--- config.mk ---
export PLATFORM = ihp-sg13g2
export DESIGN_NAME = encode_quad_sampler
export DESIGN_NICKNAME = d
export VERILOG_FILES = /design/src/rtl/encode_pkg.sv /design/src/rtl/quad_channel_filter.sv /design/src/rtl/encode_quad_sampler.sv
export SDC_FILE = /design/constraint.sdc
export NUM_CORES = 1
export LEC_CHECK = 0
export CAP_MARGIN = 5
export CORE_UTILIZATION = 25
export CTS_CLUSTER_DIAMETER = 120
export DETAILED_ROUTE_END_ITERATION = 10
export DONT_BUFFER_PORTS = 1
export PLACE_DENSITY = 0.41
export SKIP_CTS_REPAIR_TIMING = 1
export SLEW_MARGIN = 20
export SYNTH_ARGS = -nofsm -noshare
export SYNTH_HDL_FRONTEND = slang
export SYNTH_SLANG_ARGS = --single-unit
--- constraint.sdc ---
create_clock -name clk_i -period 2.35 [get_ports clk_i]
set_input_delay 0.705 -clock clk_i [delete_from_list [all_inputs] [get_ports clk_i]]
set_output_delay 0.705 -clock clk_i [all_outputs]
set_load 0.03 [all_outputs]
--- src/rtl/encode_pkg.sv ---
// Shared constants and x4 quadrature decode for the encoder sampler.
// Step codes, default counter width, and the (prev AB, cur AB) -> step lookup.
package encode_pkg;

    localparam int ENCODE_WID_DEF = 20;

    localparam logic [1:0] QUAD_STEP_NONE = 2'd0;
    localparam logic [1:0] QUAD_STEP_UP   = 2'd1;
    localparam logic [1:0] QUAD_STEP_DOWN = 2'd2;
    localparam logic [1:0] QUAD_STEP_ERR  = 2'd3;

    // Position of an {A,B} pair along the 00->01->11->10 cycle.
    function automatic logic [1:0] quad_idx(input logic [1:0] ab);
        logic [1:0] idx;
        idx = 2'd0;
        unique case (ab)
            2'b00: idx = 2'd0;
            2'b01: idx = 2'd1;
            2'b11: idx = 2'd2;
            2'b10: idx = 2'd3;
        endcase
        return idx;
    endfunction

    // Phase distance of 2 means both bits flipped: direction unknown.
    function automatic logic [1:0] quad_step(
        input logic [1:0] prev_ab,
        input logic [1:0] cur_ab
    );
        logic [1:0] d;
        logic [1:0] st;
        d  = quad_idx(cur_ab) - quad_idx(prev_ab);
        st = QUAD_STEP_NONE;
        unique case (d)
            2'd0: st = QUAD_STEP_NONE;
            2'd1: st = QUAD_STEP_UP;
            2'd2: st = QUAD_STEP_ERR;
            2'd3: st = QUAD_STEP_DOWN;
        endcase
        return st;
    endfunction

endpackage

--- src/rtl/quad_channel_filter.sv ---
// One encoder channel: synchroniser, glitch filter and x4 step decode.
// Ports: clk_i, rst_n_i, i_a/i_b/i_z raw inputs; o_step code, o_z_rise pulse.
module quad_channel_filter
    import encode_pkg::*;
#(
    parameter int SYNC_STAGES = 2,
    parameter int FILTER_LEN  = 4
) (
    input  logic       clk_i,
    input  logic       rst_n_i,
    input  logic       i_a,
    input  logic       i_b,
    input  logic       i_z,
    output logic [1:0] o_step,
    output logic       o_z_rise
);

    localparam int CW = $clog2(FILTER_LEN + 1);

    // Bit order everywhere: {A, B, Z}.
    logic [SYNC_STAGES-1:0][2:0] r_sync;
    logic [2:0]                  w_sync;
    logic [2:0]                  r_filt;
    logic [2:0]                  r_prev;
    logic [CW-1:0]               r_cnt [3];

    assign w_sync = r_sync[SYNC_STAGES-1];

    always_ff @(posedge clk_i or negedge rst_n_i) begin
        if (!rst_n_i) begin
            r_sync <= '0;
            r_filt <= '0;
            r_prev <= '0;
            for (int i = 0; i < 3; i++) begin
                r_cnt[i] <= '0;
            end
        end else begin
            r_sync <= {r_sync[SYNC_STAGES-2:0], {i_a, i_b, i_z}};
            r_prev <= r_filt;
            // Accept a new level only after FILTER_LEN differing cycles.
            for (int i = 0; i < 3; i++) begin
                if (w_sync[i] == r_filt[i]) begin
                    r_cnt[i] <= '0;
                end else if (r_cnt[i] == CW'(FILTER_LEN - 1)) begin
                    r_filt[i] <= w_sync[i];
                    r_cnt[i]  <= '0;
                end else begin
                    r_cnt[i] <= r_cnt[i] + 1'b1;
                end
            end
        end
    end

    assign o_step   = quad_step(r_prev[2:1], r_filt[2:1]);
    assign o_z_rise = r_filt[0] & ~r_prev[0];

endmodule

--- src/rtl/encode_quad_sampler.sv ---
// W/X quadrature position counters with periodic sampling for encode_process.
// Ports: raw w_a/w_b/w_z, x_a/x_b; sample_en_i, err_clr_i; sampled outputs.
module encode_quad_sampler
    import encode_pkg::*;
#(
    parameter int ENCODE_WID    = ENCODE_WID_DEF,
    parameter int SAMPLE_PERIOD = 4000,
    parameter int SYNC_STAGES   = 2,
    parameter int FILTER_LEN    = 4
) (
    input  logic                  clk_i,
    input  logic                  rst_n_i,
    input  logic                  w_a_i,
    input  logic                  w_b_i,
    input  logic                  w_z_i,
    input  logic                  x_a_i,
    input  logic                  x_b_i,
    input  logic                  sample_en_i,
    input  logic                  err_clr_i,
    output logic                  encode_update_o,
    output logic [ENCODE_WID-1:0] encode_w_o,
    output logic [ENCODE_WID-1:0] encode_x_o,
    output logic                  w_zero_o,
    output logic [1:0]            quad_err_o
);

    localparam int TW = $clog2(SAMPLE_PERIOD);

    logic [1:0]            w_w_step;
    logic [1:0]            w_x_step;
    logic                  w_w_zrise;
    logic                  w_tick;
    logic [ENCODE_WID-1:0] r_w_cnt;
    logic [ENCODE_WID-1:0] r_x_cnt;
    logic [TW-1:0]         r_timer;

    quad_channel_filter #(
        .SYNC_STAGES (SYNC_STAGES),
        .FILTER_LEN  (FILTER_LEN)
    ) u_w_chan (
        .clk_i    (clk_i),
        .rst_n_i  (rst_n_i),
        .i_a      (w_a_i),
        .i_b      (w_b_i),
        .i_z      (w_z_i),
        .o_step   (w_w_step),
        .o_z_rise (w_w_zrise)
    );

    quad_channel_filter #(
        .SYNC_STAGES (SYNC_STAGES),
        .FILTER_LEN  (FILTER_LEN)
    ) u_x_chan (
        .clk_i    (clk_i),
        .rst_n_i  (rst_n_i),
        .i_a      (x_a_i),
        .i_b      (x_b_i),
        .i_z      (1'b0),
        .o_step   (w_x_step),
        .o_z_rise ()
    );

    assign w_tick = sample_en_i && (r_timer == TW'(SAMPLE_PERIOD - 1));

    always_ff @(posedge clk_i or negedge rst_n_i) begin
        if (!rst_n_i) begin
            r_w_cnt         <= '0;
            r_x_cnt         <= '0;
            r_timer         <= '0;
            encode_update_o <= 1'b0;
            encode_w_o      <= '0;
            encode_x_o      <= '0;
            w_zero_o        <= 1'b0;
            quad_err_o      <= '0;
        end else begin
            // Index beats any simultaneous W step.
            if (w_w_zrise) begin
                r_w_cnt <= '0;
            end else if (w_w_step == QUAD_STEP_UP) begin
                r_w_cnt <= r_w_cnt + 1'b1;
            end else if (w_w_step == QUAD_STEP_DOWN) begin
                r_w_cnt <= r_w_cnt - 1'b1;
            end

            if (w_x_step == QUAD_STEP_UP) begin
                r_x_cnt <= r_x_cnt + 1'b1;
            end else if (w_x_step == QUAD_STEP_DOWN) begin
                r_x_cnt <= r_x_cnt - 1'b1;
            end

            w_zero_o <= w_w_zrise;

            if (!sample_en_i || w_tick) begin
                r_timer <= '0;
            end else begin
                r_timer <= r_timer + 1'b1;
            end

            encode_update_o <= w_tick;
            if (w_tick) begin
                encode_w_o <= r_w_cnt;
                encode_x_o <= r_x_cnt;
            end

            // Set has priority over clear.
            if (w_w_step == QUAD_STEP_ERR) begin
                quad_err_o[0] <= 1'b1;
            end else if (err_clr_i) begin
                quad_err_o[0] <= 1'b0;
            end
            if (w_x_step == QUAD_STEP_ERR) begin
                quad_err_o[1] <= 1'b1;
            end else if (err_clr_i) begin
                quad_err_o[1] <= 1'b0;
            end
        end
    end

endmodule

--- ihp-sg13g2_excerpts/config.mk ---
# From ihp-sg13g2/config.mk (excerpt)
# The design's config.mk overrides what is set with ?=.
export DONT_USE_CELLS += \
sg13g2_lgcp_1 \
sg13g2_sighold \
sg13g2_slgcp_1 \
sg13g2_dfrbp_2
export IO_PLACER_V ?= Metal2
export IO_PLACER_H ?= Metal3
export CORE_MARGIN ?= 17.5
export PLACE_DENSITY ?= 0.65
export MIN_ROUTING_LAYER    ?= Metal2
export MAX_ROUTING_LAYER    ?= Metal5
--- ihp-sg13g2_excerpts/tech.lef ---
# From ihp-sg13g2/lef/sg13g2_tech.lef (excerpt)
LAYER Metal1
  TYPE ROUTING ;
  DIRECTION HORIZONTAL ;
  PITCH 0.42 ;
  WIDTH 0.16 ;
END Metal1
LAYER Metal2
  TYPE ROUTING ;
  DIRECTION VERTICAL ;
  PITCH 0.48 ;
  WIDTH 0.20 ;
END Metal2
LAYER Metal3
  TYPE ROUTING ;
  DIRECTION HORIZONTAL ;
  PITCH 0.42 ;
  WIDTH 0.20 ;
END Metal3
LAYER Metal4
  TYPE ROUTING ;
  DIRECTION VERTICAL ;
  PITCH 0.48 ;
  WIDTH 0.20 ;
END Metal4
LAYER Metal5
  TYPE ROUTING ;
  DIRECTION HORIZONTAL ;
  PITCH 0.42 ;
  WIDTH 0.20 ;
END Metal5
# From ihp-sg13g2/lef/sg13g2_stdcell.lef (excerpt)
SITE CoreSite
  CLASS CORE ;
  SIZE 0.48 BY 3.78 ;
END CoreSite
--- ihp-sg13g2_excerpts/setRC.tcl ---
# From ihp-sg13g2/setRC.tcl (excerpt)
# kohm/um and pF/um, for estimates until the routed wires are extracted.
set_layer_rc -layer Metal2 -resistance 2.53519E-03 -capacitance 1.69121E-04
set_layer_rc -layer Metal3 -resistance 1.54329E-03 -capacitance 1.82832E-04
set_layer_rc -layer Metal4 -resistance 6.31424E-04 -capacitance 1.66454E-04
set_layer_rc -layer Metal5 -resistance 6.84051E-04 -capacitance 8.57431E-05
set_wire_rc -signal -resistance 2.07259E-03 -capacitance 1.73072E-04
set_wire_rc -clock -resistance 2.48603E-03 -capacitance 1.44812E-04
--- ihp-sg13g2_excerpts/cells.lib ---
/* Excerpt of the cell library that the flow read, with its values unchanged. It holds, for a
   selection of cell families, the type with the most total area after synthesis of the first run.
   Some cells of the worst setup path after layout of the first run are included. Some of that
   path's arcs have their delay table, in full. Further tables are examples, with their first few
   index points only. Everything else is left out. */
/* ihp-sg13g2/lib/sg13g2_stdcell_typ_1p20V_25C.lib */
library (sg13g2_stdcell_typ_1p20V_25C) {
  delay_model : table_lookup;
  capacitive_load_unit (1,pf);
  leakage_power_unit : "1pW";
  time_unit : "1ns";
  voltage_unit : "1V";
  nom_temperature : 25;
  nom_voltage : 1.2;
  operating_conditions (sg13g2_stdcell_typ_1p20V_25C) {
    process : 1;
    temperature : 25;
    voltage : 1.2;
  }
  lu_table_template (TIMING_DELAY_7x7ds1) {
    variable_1 : input_net_transition;
    variable_2 : total_output_net_capacitance;
  }
  power_lut_template (passive_POWER_7x1ds1) {
    variable_1 : input_transition_time;
  }
  cell (sg13g2_dfrbpq_1) {
    area : 48.9888;
    cell_leakage_power : 510.516;
    pin (Q) {
      direction : "output";
      function : "IQ";
      max_capacitance : 0.3;
      timing () {
        related_pin : "CLK";
        timing_sense : non_unate;
        timing_type : rising_edge;
        cell_rise (TIMING_DELAY_7x7ds1) {
          index_1 ("0.0186, 0.0966, 0.174, 0.3294, 0.6408, 1.263, 2.5074");
          index_2 ("0.001, 0.0234, 0.039, 0.0648, 0.108, 0.18, 0.3");
          values ( \
            "0.156312, 0.221556, 0.264872, 0.336742, 0.456284, 0.655461, 0.98727", \
            "0.193883, 0.259702, 0.303134, 0.374646, 0.494267, 0.693571, 1.02603", \
            "0.219552, 0.28525, 0.328671, 0.400172, 0.519756, 0.718981, 1.05283", \
            "0.258003, 0.323679, 0.367198, 0.438686, 0.558207, 0.75734, 1.0894", \
            "0.313349, 0.378983, 0.422406, 0.494019, 0.613563, 0.812697, 1.14462", \
            "0.389671, 0.455303, 0.498808, 0.570266, 0.689911, 0.889149, 1.22102", \
            "0.492522, 0.55849, 0.601935, 0.673454, 0.793027, 0.992345, 1.32417" \
          );
        }
      }
    }
    pin (CLK) {
      direction : "input";
      capacitance : 0.00276968;
      rise_capacitance : 0.00296935;
      fall_capacitance : 0.00253673;
      internal_power () {
        rise_power (passive_POWER_7x1ds1) {
          index_1 ("0.0186, 0.0966");
          values ( \
            "0.0110468, 0.0106605" \
          );
        }
      }
    }
    pin (D) {
      direction : "input";
      capacitance : 0.00141962;
      rise_capacitance : 0.00140953;
      fall_capacitance : 0.00142972;
    }
    pin (RESET_B) {
      direction : "input";
      capacitance : 0.00508666;
      rise_capacitance : 0.00509659;
      fall_capacitance : 0.00507838;
    }
    ff (IQ,IQN) {
      clear : "RESET_B'";
      clocked_on : "CLK";
      next_state : "D";
    }
  }
  cell (sg13g2_mux2_1) {
    area : 18.144;
    cell_leakage_power : 246.339;
    pin (X) {
      direction : "output";
      function : "(!S*A0)+(S*A1)";
      max_capacitance : 0.3;
    }
    pin (A0) {
      direction : "input";
      capacitance : 0.00278055;
      rise_capacitance : 0.00282301;
      fall_capacitance : 0.00273808;
    }
    pin (A1) {
      direction : "input";
      capacitance : 0.00288461;
      rise_capacitance : 0.0029269;
      fall_capacitance : 0.00284232;
    }
    pin (S) {
      direction : "input";
      capacitance : 0.00505031;
      rise_capacitance : 0.00509659;
      fall_capacitance : 0.00500403;
    }
  }
  cell (sg13g2_nand4_1) {
    area : 10.8864;
    pin (Y) {
      direction : "output";
      function : "!(A*B*C*D)";
      max_capacitance : 0.3;
      timing () {
        related_pin : "D";
        timing_sense : negative_unate;
        timing_type : combinational;
        cell_fall (TIMING_DELAY_7x7ds1) {
          index_1 ("0.0186, 0.0966, 0.174, 0.3294, 0.6408, 1.263, 2.5074");
          index_2 ("0.001, 0.0234, 0.039, 0.0648, 0.108, 0.18, 0.3");
          values ( \
            "0.0829563, 0.26089, 0.383439, 0.585524, 0.924268, 1.4886, 2.429", \
            "0.108794, 0.289985, 0.412895, 0.615797, 0.954387, 1.51909, 2.45905", \
            "0.1265, 0.313436, 0.436884, 0.639755, 0.978807, 1.54337, 2.48389", \
            "0.15249, 0.354015, 0.480567, 0.684932, 1.02435, 1.58912, 2.53059", \
            "0.187634, 0.422377, 0.557601, 0.77073, 1.11463, 1.68012, 2.62139", \
            "0.228723, 0.531543, 0.685669, 0.918641, 1.28188, 1.86062, 2.80524", \
            "0.284925, 0.693449, 0.885356, 1.15815, 1.56272, 2.18255, 3.1595" \
          );
        }
      }
    }
    pin (A) {
      direction : "input";
      capacitance : 0.00287103;
      rise_capacitance : 0.00290247;
      fall_capacitance : 0.00283958;
    }
    pin (B) {
      direction : "input";
      capacitance : 0.00301034;
      rise_capacitance : 0.00310698;
      fall_capacitance : 0.00291369;
    }
    pin (C) {
      direction : "input";
      capacitance : 0.00302907;
      rise_capacitance : 0.00313842;
      fall_capacitance : 0.00291972;
    }
    pin (D) {
      direction : "input";
      capacitance : 0.00299934;
      rise_capacitance : 0.00312127;
      fall_capacitance : 0.00287742;
    }
  }
  cell (sg13g2_nor4_2) {
    area : 21.7728;
    pin (Y) {
      direction : "output";
      function : "!(A+B+C+D)";
      max_capacitance : 0.6;
      timing () {
        related_pin : "D";
        timing_sense : negative_unate;
        timing_type : combinational;
        cell_rise (TIMING_DELAY_7x7ds1) {
          index_1 ("0.0186, 0.0966, 0.174, 0.3294, 0.6408, 1.263, 2.5074");
          index_2 ("0.001, 0.0468, 0.078, 0.1296, 0.216, 0.36, 0.6");
          values ( \
            "0.0622659, 0.339914, 0.524625, 0.829638, 1.33947, 2.18925, 3.60652", \
            "0.0865372, 0.365531, 0.550956, 0.856861, 1.36738, 2.21835, 3.6346", \
            "0.10441, 0.392836, 0.578081, 0.88404, 1.39485, 2.24543, 3.66182", \
            "0.129409, 0.45039, 0.636735, 0.941819, 1.453, 2.30386, 3.72115", \
            "0.166101, 0.55329, 0.753328, 1.06395, 1.57442, 2.42375, 3.84058", \
            "0.220015, 0.705173, 0.942359, 1.28658, 1.81679, 2.66525, 4.07752", \
            "0.301002, 0.919793, 1.21571, 1.63282, 2.23821, 3.14494, 4.57077" \
          );
        }
      }
    }
    pin (A) {
      direction : "input";
      capacitance : 0.00575888;
      rise_capacitance : 0.00569235;
      fall_capacitance : 0.0058254;
    }
    pin (B) {
      direction : "input";
      capacitance : 0.00571716;
      rise_capacitance : 0.00569981;
      fall_capacitance : 0.0057345;
    }
    pin (C) {
      direction : "input";
      capacitance : 0.00567206;
      rise_capacitance : 0.00570015;
      fall_capacitance : 0.00564397;
    }
    pin (D) {
      direction : "input";
      capacitance : 0.00553397;
      rise_capacitance : 0.00571868;
      fall_capacitance : 0.00534926;
    }
  }
  cell (sg13g2_xnor2_1) {
    area : 14.5152;
    cell_leakage_power : 194.767;
    pin (Y) {
      direction : "output";
      function : "!(A^B)";
      max_capacitance : 0.3;
    }
    pin (A) {
      direction : "input";
      capacitance : 0.00562179;
      rise_capacitance : 0.00565498;
      fall_capacitance : 0.0055886;
    }
    pin (B) {
      direction : "input";
      capacitance : 0.00508831;
      rise_capacitance : 0.00510961;
      fall_capacitance : 0.00506701;
    }
  }
}
Word level (Yosys, flattened, before mapping)
Cells that the tools add are included.

word-level totals
  bits in registers = 131
  input port bits = 9
  output and inout port bits = 44
  logic and storage cells = 122

cells by class
  add/subtract/negate cells = 12
  eq/ne operators = 35
  muxes and demuxes = 25
  bitwise operators = 7
  reduce and logical (&&, ||, !) cells = 18

operators with widths
  cell                     count
  $mux W20                 5
  $pmux W2 S4              6
  $add A20 B1 Y20 const B  2
  $sub A20 B1 Y20 const B  2
  $eq A2 B2 Y1 const B     16
  $mux W3                  10
  $eq A2 B1 Y1 const B     8
  $add A3 B1 Y3 const B    5
  $eq A3 B2 Y1 const B     5
  $add A12 B1 Y12 const B  1
  $eq A12 B12 Y1 const B   1
  $logic_not A2 Y1         6
  $mux W12                 1
  $reduce_and A2 Y1        5
  $not A1 Y1               6
  $reduce_bool A2 Y1       3
  $eq A1 B1 Y1             5
  $sub A2 B2 Y2            2
  $mux W1                  3
  $reduce_bool A3 Y1       1
  $and A1 B1 Y1            1
  $logic_and A1 B1 Y1      1
  $logic_not A1 Y1         1
  $logic_or A1 B1 Y1       1

Logic depth before layout (Yosys ltp)
Gate-level depths: netlist of the first run.

  depth after elaboration = 9
  mapped depth = 9
  depth with buffers taken out = 6

Cells and area by module
A second synthesis of the first run with hierarchy kept.

unflattened totals
  cell total of the unflattened synthesis = 574
  area, all modules = 11,517.4 um^2

modules (own cells, without submodules)
  module               instances  cells an instance  area an instance (um^2)  seq. area each (um^2)
  encode_quad_sampler  1          454                8,668.8                  4,702.9
  quad_channel_filter  2          60                 1,424.3                  1,028.8

Worst setup path before layout of the first run
No wires, ideal clock.

  kind = input -> register
  start = in sample_en_i
  end = reg encode_w_o[15]
  library setup time = 0.119 ns
  data arrival time = 1.353 ns
  data required time = 2.231 ns
  setup slack = 0.877 ns
  cell stages on the path = 6
  buffers on the path = 2
  path through = nand2_1 nor4_1 nand2_1 buf_2 buf_2 mux2_1

between the ends
  longest elaborated chain between the ends = 1

ends and longest elaborated chain
  what                  line                        RTL
  from (decl)           encode_quad_sampler.sv:18   input logic sample_en_i,
  $logic_and A1 B1 Y1   encode_quad_sampler.sv:63   assign w_tick = sample_en_i && (r_timer == TW'(SAMPLE_PERIOD - 1));
  to (signal assigned)  encode_quad_sampler.sv:101  encode_w_o <= r_w_cnt;
  to (decl)             encode_quad_sampler.sv:21   output logic [ENCODE_WID-1:0] encode_w_o,

Every way passes these cells.
A chain may end at the register's enable or synchronous reset.

Worst setup path after layout of the first run
  start = reg r_w_cnt[3]
  end = reg r_w_cnt[19]

between the ends
  longest elaborated chain between the ends = 4
  elaborated cells between the ends (all ways) = 5
  those cells by class = add/sub: 2; mux: 3

ends and longest elaborated chain
  what                    line                       RTL
  from (decl)             encode_quad_sampler.sv:33  logic [ENCODE_WID-1:0] r_w_cnt;
  from (signal assigned)  encode_quad_sampler.sv:80  r_w_cnt <= r_w_cnt + 1'b1;
  from (signal assigned)  encode_quad_sampler.sv:82  r_w_cnt <= r_w_cnt - 1'b1;
  $sub A20 B1 Y20         encode_quad_sampler.sv:82
  $mux W20                encode_quad_sampler.sv:81  end else if (w_w_step == QUAD_STEP_DOWN) begin
  $mux W20 *              encode_quad_sampler.sv:79  end else if (w_w_step == QUAD_STEP_UP) begin
  $mux W20 *              encode_quad_sampler.sv:77  if (w_w_zrise) begin

Mark *: on every way between the ends. The rest lies on a longest branch, timed or not. The select of a mux whose other input is x is not followed.

The excerpt's cells in the synthesized netlist of the first run
cells by type
  cell type                      count  area of all instances (um^2)
  dfrbpq_1                       131    6,417.5
  mux2_1                         43     780.2
  xnor2_1                        42     609.6
  nor4_2                         5      108.9
  nand4_1                        7      76.2
  types not in the excerpt (27)  304    2,962.8
  total                          532    10,955.2

Worst setup path after layout of the first run, arc by arc
With extracted wires. A load is pins plus wire; the timer also models wire resistance, so a delay can differ from the table's value at that load.

launch
  kind = register -> register
  clock arrival at the launching flip-flop = 0.3638 ns

arc by arc
  cell type  timing arc  edges         input wire delay (ns)  input slew (ns)  output load (pF)  arc delay (ns)
  dfrbpq_1   CLK to Q    rise to rise  0.0000                 0.0242           0.0318            0.2473
  and2_1     A to X      rise to rise  0.0003                 0.1342           0.0212            0.1717
  nand4_1    C to Y      rise to fall  0.0002                 0.0970           0.0238            0.2901
  nor4_2     D to Y      fall to rise  0.0004                 0.2857           0.0275            0.3026
  nand4_1    D to Y      rise to fall  0.0007                 0.3023           0.0074            0.2051
  and3_1     C to X      fall to fall  0.0001                 0.1303           0.0072            0.1355
  nor3_2     B to Y      fall to rise  0.0001                 0.0356           0.0026            0.0771

at the end point
  data arrival time = 1.7949 ns
  data required time = 2.5900 ns
  setup slack = 0.7951 ns

==> metrics.md, run 1 <==
| Metric | Value |
|---|---|
| Failing checks | `max-fanout violations` |
| Clock sinks | `131` |
| Commonest non-fill, non-tap cell in the layout | `dfrbpq_1` |
| Tapcells | `0` |
| Post-route minimum period | `1.55 ns` |
| Max-fanout violation count | `1` |
| Die height | `244 µm` |
| Root Driver | `buf_8` |
| Input/output buffers | `0` |
| Share of layout cells above drive strength 1 | `11.0%` |
| Routed WL | `17.9 mm` |
| Total Power | `between 8000 and 9000 µW` |
| RR Endpoint | `r_w_cnt[19]$_DFFE_PN0P_` |
| Outcome | `finished with violations` |
| Clock Path Buffers | `3` |
| CTS tree | `built` |
| Worst-case headroom to the max-slew limit | `roughly 83%` |
| Hold Crit Class | `reg2reg` |
| TNS Setup | `0 ns` |
| Final setup viols | `0` |
| # IOs | `53` |
| Routed Metal2 length | `10.0 mm` |
| Metal4 WL | `63 µm` |
| Syn_nets | `541` |
| Setup crit end | `r_w_cnt[19]$_DFFE_PN0P_` |
| Final critical-path share of the clock period | `between 60% and 70%` |
| Critical Setup Path Class | `reg2reg` |
| Largest net degree at the start of global routing | `between 100 and 150` |
| Clock skew | `0.00452 ns` |
| CP max FO | `7` |
| Fillers | `approximately 2800` |
| Sequential-to-total area share from yosys stat | `58.6%` |
| Starting density of the core | `25.2%` |
| RePlAce Congestion | `0.458` |
| CP startpoint | `r_w_cnt[3]$_DFFE_PN0P_` |
| WHS | `between 0.15 and 0.2 ns` |
| Worst IR Drop VDD | `6.04 mV` |
| Initial antenna violation count | `0` |
| RSZ-0062 raised after global routing | `no` |
| Distinct cell type count of the synthesized netlist | `32` |
| Vias in the first global route | `3973` |
| Power Density | `between 600 and 700 nW/µm²` |
| Layout area overhead | `11.3%` |
| Initial DRC count | `approximately 110` |
| Crit path required time | `around 2.6 ns` |
| Setup crit end kind | `register` |
| Cts bufs inserted | `49` |
| # diodes | `0` |
| Finished Cell Area | `12200 µm²` |
| Reg clk slew, reported paths | `0.02 ns` |
| Syn avg cell area | `20.6 µm²` |
| Number of cell rows | `55` |
| Reg-to-Reg Start | `r_w_cnt[3]$_DFFE_PN0P_` |
| DP HPWL | `about 12 mm` |
| First-pass GRT wire length | `28.0 mm` |
| DP Area | `10700 µm²` |
| Skew-Pair Late Insertion Delay | `0.37 ns` |
| Antenna viol nets, final | `0` |
| Core area | `43400 µm²` |
| DR DRC count | `0` |
| Die X-Extent | `244 µm` |
| Most frequent cells in the layout | `dfrbpq_1, nor2_1, mux2_1` |
| Vias | `approximately 3700` |
| All-Layer GR Usage | `4.17%` |
| Startpoint class of the critical path | `register` |
| Post-Synthesis Cells | `532` |
| Fmax | `643 MHz` |
| H-tree depth | `5` |
| First drt pass iteration count | `4` |
| Max-cap viol count | `0` |
| Main synth FF type | `dfrbpq_1` |
| WL/cell | `31.6 µm` |
| Synthesized area | `11000 µm²` |
| NumNets Final | `573` |
| Die area | `59700 µm²` |
| Leak pwr | `2.03 µW` |
| Number of synthesized register bits | `131` |
| Worst reg2reg setup slack | `0.80 ns` |
| Slew @ Worst Pin | `approximately 0.43 ns` |
| Worst EP arrival | `1.79 ns` |
| Hold Fails Final Rpt | `0` |
| R2R depth | `6` |
| Vias per cell | `6.60` |
| Remaining global-route overflow | `0` |
| Metal3 WL | `7.74 mm` |
| Yosys warnings | `1` |
| Max Transition Viols Final | `0` |
power by group:
group	switching (µW)	internal [µW]
Combinational	892	623
Clock	819	2020
Sequential	366	3710
Total	2080	6350
synth_stat cells (5+ instances only):
cell type  number  area (µm²)
buf_4           7         102
inv_1           7        38.1
dfrbpq_1      131        6420
mux2_1         43         780
nand4_1         7        76.2
nand2_1        33         240
or3_1          12         152
nor3_1         11        99.8
and2_1         16         145
nor4_2          5         109
buf_1          17         123
xnor2_1        42         610
buf_8           5         118
nor2_1         59         428
o21ai_1        22         200
nor4_1          8        87.1
a21oi_1        23         209
and3_1          8         102
nand3_1        15         136
buf_2          11        99.8
xor2_1         25         363
worst min-delay path by stage:
stage,from,end,slack [ns],cells past startpoint
finish,u_w_chan.r_sync[2]$_DFF_PN0_,u_w_chan.w_sync[2]$_DFF_PN0_,0.19,0
CTS,u_w_chan.r_sync[2]$_DFF_PN0_,u_w_chan.w_sync[2]$_DFF_PN0_,0.19,0
detailed placement,u_w_chan.r_sync[1]$_DFF_PN0_,u_w_chan.w_sync[1]$_DFF_PN0_,0.18,0
global route,u_w_chan.r_sync[2]$_DFF_PN0_,u_w_chan.w_sync[2]$_DFF_PN0_,0.19,0
global placement,u_x_chan.r_sync[1]$_DFF_PN0_,u_x_chan.w_sync[1]$_DFF_PN0_,0.19,0
floorplan,u_w_chan.r_sync[0]$_DFF_PN0_,u_w_chan.w_sync[0]$_DFF_PN0_,0.18,0
worst max-delay path, cell delays in order (launching register included):
cell      delay, ns
dfrbpq_1       0.25
and2_1         0.17
nand4_1        0.29
nor4_2         0.30
nand4_1        0.21
and3_1         0.14
nor3_2         0.08
layer usage:
layer   up-vias  global-route usage, %  share of wire (%)
Metal1     1972                      -                  -
Metal2     1732                   10.4                 56
Metal3       27                   6.60                 43
Metal4        0                0.00732               0.35
Metal5        -                      0                  0
cell type report:
| cell class | instances | area [µm²] | area share [%] |
|---|---|---|---|
| clock buffer | 49 | 1500 | 12.3 |
| multi-input combinational | 354 | 4060 | 33.3 |
| timing repair buffer | 21 | 160 | 1.31 |
| sequential | 131 | 6420 | 52.6 |
| inverter | 7 | 38.1 | 0.312 |
| clock inverter | 3 | 16.3 | 0.134 |
state kept, by name, indices dropped and copies added, names as in the netlist, 6 cells and up:
| register | flops |
|---|---|
| u_w_chan.r_cnt | 9 |
| r_x_cnt | 20 |
| r_w_cnt | 20 |
| u_x_chan.r_cnt | 6 |
| encode_w_o | 20 |
| r_timer | 12 |
| encode_x_o | 20 |
logic make-up (layout without fill, tap and decap cells):
| group | Yosys count | in the layout | synth area share, % |
|---|---|---|---|
| multiplexers | 44 | 44 | 7.30 |
| AO/OA/AOI/OAI | 50 | 50 | 4.24 |
| AND/OR/NAND/NOR | 193 | 193 | 16.6 |
| buffers and inverters | 47 | 80 | 4.39 |
| flip-flops | 131 | 131 | 58.6 |
| XOR/XNOR | 67 | 67 | 8.88 |
per-stage QoR:
step | worst slack, ns | utilization [%] | std cells
final | 0.795 | 28.1 | 565
after global routing | 0.656 | 28.1 | 565
after CTS | 0.798 | 28.1 | 565
after floorplan | 0.877 | - | 532
after detailed placement | 0.555 | 24.6 | 513
after global placement | 0.543 | 24.6 | 513
(Power assumes the default switching activity.)
==> run 2: changes to the inputs <==
==> constraint.sdc (replaced) <==
create_clock -name clk_i -period 1.5 [get_ports clk_i]
set_input_delay 0.45 -clock clk_i [delete_from_list [all_inputs] [get_ports clk_i]]
set_output_delay 0.45 -clock clk_i [all_outputs]
set_load 0.03 [all_outputs]
==> run 2 against run 1 <==
Cell count rose by 1.8%. Register-to-register slack worse by 0.68 ns. Fmax is 12% higher. Total power grew 58%. Clock-buffer cell count is the same. Combinational power grew 66%. Global-route usage down 0.067 points. Critical endpoint is now r_x_cnt[19]$_DFFE_PN0P_. Sequential power is 56% higher. Non-clock buffer count increased by 10. The run still ends with max-fanout violations unresolved. Worst hold slack worse by 0.078 ns. Setup slack lost 0.68 ns. Clock skew increased by 0.0063 ns.
==> metrics.md, run 2 (same netlist as run 1, synthesis figures left out) <==
| Metric | Value |
|---|---|
| Dpl cells | `522 (+1.8%)` |
| Worst EP arrival | `1.64 ns (-0.15 ns)` |
| First-pass GRT wire length | `27.6 mm (-1.4%)` |
| Fillers | `2798 (-1.7%)` |
| WL/cell | `30.5 µm (-3.5%)` |
| Final Util | `28.3% (+0.22 points)` |
| Clock sinks | `131 (unchanged)` |
| Cts bufs inserted | `49 (unchanged)` |
| Worst-case headroom to the max-slew limit | `90.2% (+7.2 points)` |
| Die X-Extent | `244 µm (unchanged)` |
| H-tree depth | `5 (unchanged)` |
| Clock power share | `33.4% (-0.3 points)` |
| Remaining global-route overflow | `0 (unchanged)` |
| Final setup viols | `0 (unchanged)` |
| Core area | `43400 µm² (unchanged)` |
| CP Buf/Inv Count | `0 (unchanged)` |
| Max Transition Viols Final | `0 (unchanged)` |
| Critical-path cell list | `or4_1 > a21o_1 > nor4_2 > nand3b_1 > mux2_1 > xnor2_1` |
| TNS Setup | `0 ns (unchanged)` |
| Outcome | `finished with violations` |
| Final critical-path share of the clock period | `92.4% (+26 points)` |
| Input/output buffers | `0 (unchanged)` |
| Non-filler cells, final | `575 (+1.8%)` |
| CP max FO | `6 (-1)` |
| Power Internal | `10000 µW (+58%)` |
| Max-cap viol count | `0 (unchanged)` |
| Largest stage delay, worst path | `0.23 ns (-0.07 ns)` |
| DR DRC count | `0 (unchanged)` |
| Die height | `244 µm (unchanged)` |
| Slew @ Worst Pin | `0.246 ns (-0.180 ns)` |
| Net Sw Frac | `24.6% (-0.046 points)` |
| Initial antenna violation count | `0 (unchanged)` |
| Max-fanout violation count | `1 (unchanged)` |
| Post-route setup slack | `0.115 ns (-0.680 ns)` |
| Vias per cell | `6.56 (-0.69%)` |
| Vias | `3771 (+1.1%)` |
| Layout area overhead | `12.2%` |
| Hold Crit Class | `in2reg` |
| Share of layout cells above drive strength 1 | `11.5% (+0.50 points)` |
| Crit path required time | `1.75 ns (-0.84 ns)` |
| Leak pwr | `2.03 µW (+0.11%)` |
| Vias in the first global route | `4015 (+1.1%)` |
| Skew-Pair Late Insertion Delay | `0.37 ns (about the same)` |
| Root Driver | `buf_8` |
| RSZ-0062 raised after global routing | `no` |
| RePlAce Congestion | `0.458 (about the same)` |
| Clock skew | `0.0108 ns (+0.00627 ns)` |
| Starting density of the core | `25.2% (unchanged)` |
| Power Density | `1080 nW/µm² (+57%)` |
| Die area | `59700 µm² (unchanged)` |
| Antenna viol nets, final | `0 (unchanged)` |
| # IOs | `53 (unchanged)` |
| First drt pass iteration count | `4 (unchanged)` |
| Post-route minimum period | `1.39 ns (-0.170 ns)` |
| Failing checks | `max-fanout violations` |
| NumNets Final | `583 (+1.7%)` |
| Crit-path leading delay family | `simple AND/OR/NAND/NOR gates` |
| CTS tree | `built` |
| Clock Path Buffers | `3 (unchanged)` |
| Slowest cell on crit path | `dfrbpq_1` |
| Setup crit end kind | `register` |
| Routed WL | `17.5 mm (-1.8%)` |
| All-Layer GR Usage | `4.10% (-0.067 points)` |
| Initial DRC count | `170 (+59%)` |
| Logic gate share of total power | `18.8% (+0.8 points)` |
| Startpoint class of the critical path | `register` |
| Most frequent cells in the layout | `dfrbpq_1, nor2_1, mux2_1` |
| Reg clk slew, reported paths | `0.03 ns (about the same)` |
| Largest net degree at the start of global routing | `132 (unchanged)` |
| Number of cell rows | `55 (unchanged)` |
| Worst IR Drop VDD | `13.5 mV (+120%)` |
| Critical Setup Path Class | `reg2reg` |
| Commonest non-fill, non-tap cell in the layout | `dfrbpq_1` |
| Worst slack, placed | `0.0834 ns (-0.472 ns)` |
| Fmax | `722 MHz (+12%)` |
| # diodes | `0 (unchanged)` |
| Total net switching power | `3270 µW (+57%)` |
| Sequential share of power | `47.8% (-0.5 points)` |
| Hold Fails Final Rpt | `0 (unchanged)` |
| Worst reg2reg setup slack | `0.11 ns (-0.68 ns)` |
| DP HPWL | `12.0 mm (about the same)` |
| Tapcells | `0 (unchanged)` |
## run 2: power groups by stage
stage	logic, µW	registers (µW)	clock network (µW)
global route	2820	6450	4720
finish	2500	6350	4440
global placement	2500	6380	0
detailed placement	2500	6400	0
CTS	2520	6370	4530
floorplan	2250	6140	0
## run 2: worst paths after layout
path,start,to,cells past startpoint
worst max-delay path,r_x_cnt[3]$_DFFE_PN0P_,r_x_cnt[19]$_DFFE_PN0P_,6
worst min-delay path,x_b_i,u_x_chan.r_sync[1]$_DFF_PN0_,0
worst max register to register,r_x_cnt[3]$_DFFE_PN0P_,r_x_cnt[19]$_DFFE_PN0P_,6
worst min register to register,u_x_chan.r_sync[2]$_DFF_PN0_,u_x_chan.w_sync[2]$_DFF_PN0_,0
max in group asynchronous,rst_n_i,encode_x_o[9]$_DFFE_PN0P_,0
min in group asynchronous,rst_n_i,w_zero_o$_DFF_PN0_,0
## run 2: worst register-to-register path: cells and delay by family, from the launching register on
kind / cells / stage delay [ns]
AOI/OAI and AO/OA: 1 / 0.18
and+or+nand+nor: 3 / 0.61
muxes: 1 / 0.15
xor gates and xnor gates: 1 / 0.09
DFF: 1 / 0.23
## run 2: area by class of cell
cell class | instances | area (µm²) | area share, %
clock inverters | 3 | 16.3 | 0.133
inverters | 7 | 38.1 | 0.310
repair buffers | 31 | 256 | 2.08
clock buffers | 49 | 1500 | 12.2
multi-input cells | 354 | 4060 | 33.0
flip-flops and latches | 131 | 6420 | 52.2
## run 2: per-layer routing
layer,global-route usage [%],part of all wire [%],wire (µm),vias to the layer above
Metal2,9.98,56,9820,1745
Metal4,0,0.38,66,0
Metal5,0,0,0,-
Metal1,-,-,-,2004
Metal3,6.73,44,7660,22
## run 2: stage by stage
stage	area (µm²)	power, µW	hold WS [ns]
5_1_grt	12300	14000	0.0711
3_5_place_dp	10800	8910	0.184
6_report	12300	13300	0.111
4_1_cts	12300	13400	0.0814
2_1_floorplan	11000	8400	0.184
3_3_place_gp	10800	8880	0.188
==> run 3: changes to the inputs <==
--- a/config.mk
+++ b/config.mk
@@ -5,7 +5,8 @@
 export SDC_FILE = /design/constraint.sdc
 export NUM_CORES = 1
 export LEC_CHECK = 0
-export CAP_MARGIN = 5
+export CAP_MARGIN = 15
+export CORE_ASPECT_RATIO = 1.25
 export CORE_UTILIZATION = 25
 export CTS_CLUSTER_DIAMETER = 120
 export DETAILED_ROUTE_END_ITERATION = 10
==> constraint.sdc (replaced) <==
create_clock -name clk_i -period 1.5 [get_ports clk_i]
set_input_delay 0.225 -clock clk_i [delete_from_list [all_inputs] [get_ports clk_i]]
set_output_delay 0.225 -clock clk_i [all_outputs]
set_load 0.03 [all_outputs]
==> run 3 against run 2 <==
The flow finishes with violations (negative hold slack, max-fanout violations). Register-to-register slack about the same. First-iteration DRC count down 16%. Via count down 0.13%. Total power up 0.68%. Sequential share of layout area down 0.60 points. Utilization up 0.57 points. Setup slack better by 0.014 ns. Clock-buffer cell count unchanged. Sequential power about the same. Non-clock buffer count up 13. Critical path type unchanged.
==> metrics.md, run 3 (same netlist as run 1, synthesis figures left out) <==
| Metric | Value |
|---|---|
| Outcome | `finished with violations` |
| Failing checks | `negative hold slack, max-fanout violations` |
| Root Driver | `buf_8` |
| Share of layout cells above drive strength 1 | `10.9% (-0.59 points)` |
| Reg clk slew, reported paths | `0.03 ns (about the same)` |
| All-Layer GR Usage | `4.02% (-0.084 points)` |
| Setup crit end kind | `register` |
| Final critical-path share of the clock period | `91.4% (-0.92 points)` |
| Skew-Pair Late Insertion Delay | `0.37 ns (about the same)` |
| WL/cell | `29.8 µm (-2.3%)` |
| Slew @ Worst Pin | `0.356 ns (+0.110 ns)` |
| Metal4 WL | `134 µm (+100%)` |
| Worst slack, placed | `0.143 ns (+0.0592 ns)` |
| Max-cap viol count | `0 (unchanged)` |
| DR DRC count | `0 (unchanged)` |
| Hold Crit Class | `in2async` |
| Metal3 WL | `7.74 mm (+1.0%)` |
| Critical Setup Path Class | `reg2reg` |
| Vias | `3766 (-0.13%)` |
| Routed Metal2 length | `9.65 mm (-1.7%)` |
| Worst-case headroom to the max-slew limit | `85.8% (-4.4 points)` |
| Max Transition Viols Final | `0 (unchanged)` |
| Post-route setup slack | `0.129 ns (+0.0139 ns)` |
| RePlAce Congestion | `0.463 (+1.1%)` |
| Clock skew | `0.00722 ns (-0.00356 ns)` |
| Remaining global-route overflow | `0 (unchanged)` |
| Tapcells | `0 (unchanged)` |
| First drt pass iteration count | `4 (unchanged)` |
| CTS tree | `built` |
| Final setup viols | `0 (unchanged)` |
| Commonest non-fill, non-tap cell in the layout | `dfrbpq_1` |
| TNS Setup | `0 ns (unchanged)` |
| Post-route minimum period | `1.37 ns (-0.0139 ns)` |
| Vias in the first global route | `3940 (-1.9%)` |
| First-pass GRT wire length | `27.4 mm (-1.0%)` |
| Initial antenna violation count | `0 (unchanged)` |
| Vias per cell | `6.40 (-2.3%)` |
| Largest net degree at the start of global routing | `132 (unchanged)` |
| Most frequent cells in the layout | `dfrbpq_1, nor2_1, mux2_1` |
| RSZ-0062 raised after global routing | `no` |
| Power Density | `1080 nW/µm² (-0.48%)` |
| Clock sinks | `131 (unchanged)` |
| Startpoint class of the critical path | `register` |
| Core area | `43100 µm² (-0.82%)` |
| CP max FO | `8 (+2)` |
| # diodes | `0 (unchanged)` |
| H-tree depth | `5 (unchanged)` |
| Worst IR Drop VDD | `11.6 mV (-14%)` |
| WHS | `-0.0216 ns (-0.133 ns)` |
| Worst EP arrival | `1.61 ns (-0.03 ns)` |
| Number of cell rows | `61 (+11%)` |
| Routed WL | `17.5 mm (about the same)` |
| Total Power | `13400 µW (+0.68%)` |
| Antenna viol nets, final | `0 (unchanged)` |
| Die height | `269 µm (+10%)` |
| DP HPWL | `12.1 mm (+0.77%)` |
| Fmax | `729 MHz (+1.0%)` |
| Input/output buffers | `0 (unchanged)` |
| Leak pwr | `2.00 µW (-1.7%)` |
| Layout area overhead | `13.5%` |
| Initial DRC count | `142 (-16%)` |
| Die area | `59800 µm² (+0.15%)` |
| Hold Fails Final Rpt | `16 (+16)` |
| Clock Path Buffers | `3 (unchanged)` |
| Max-fanout violation count | `1 (unchanged)` |
| NumNets Final | `596 (+2.2%)` |
| Die X-Extent | `222 µm (-9.0%)` |
| Starting density of the core | `25.4% (+0.21 points)` |
| Cts bufs inserted | `49 (unchanged)` |
| Crit path required time | `1.74 ns (about the same)` |
| # IOs | `53 (unchanged)` |
run 3: final timing paths:
kind                                               from                      endpoint  slack (ns)  cells after the start
setup reg to reg                 r_w_cnt[0]$_DFFE_PN0P_       r_w_cnt[19]$_DFFE_PN0P_        0.13                      6
hold reg to reg            u_x_chan.r_sync[2]$_DFF_PN0_  u_x_chan.w_sync[2]$_DFF_PN0_        0.19                      0
min in group clk_i                          sample_en_i          r_timer[0]$_DFF_PN0_        0.03                      2
setup / recovery                 r_w_cnt[0]$_DFFE_PN0P_       r_w_cnt[19]$_DFFE_PN0P_        0.13                      6
hold / removal                                  rst_n_i        r_w_cnt[8]$_DFFE_PN0P_       -0.02                      0
max in group asynchronous                       rst_n_i  u_x_chan.r_prev[1]$_DFF_PN0_        1.39                      0
run 3: stage by stage:
step | utilization (%) | cell area [µm²] | cells
finish | 28.9 | 12400 | 588
global route | 28.9 | 12400 | 588
CTS | 28.6 | 12300 | 581
detailed placement | 25.1 | 10800 | 529
global placement | 25.1 | 10800 | 529
floorplan | - | 11000 | 532
run 3: cell type report:
cell class	instances	area (µm²)
sequential	131	6420
timing repair buffer	44	397
fill	2798	30600
clock buffer	49	1500
clock inverter	3	16.3
multi-input combinational	354	4060
inverter	7	38.1
run 3: critical path: stages, from the launching register on:
cell and delay (ns):
dfrbpq_1 0.24, or3_1 0.20, or3_1 0.25, nor4_2 0.21, nand3_1 0.15, and3_1 0.12
nor3_2 0.08
run 3: metal layers:
metal | vias to the layer above | share of wire (%) | track usage (%)
Metal1 | 2013 | - | -
Metal2 | 1733 | 55 | 9.87
Metal3 | 17 | 44 | 6.47
Metal4 | 3 | 0.76 | 0
Metal5 | - | 0.034 | 0
run 3: report_power, final:
group	internal, µW	switching, µW
Combinational	1080	1500
Clock	3160	1280
Sequential	5800	556
Total	10000	3340
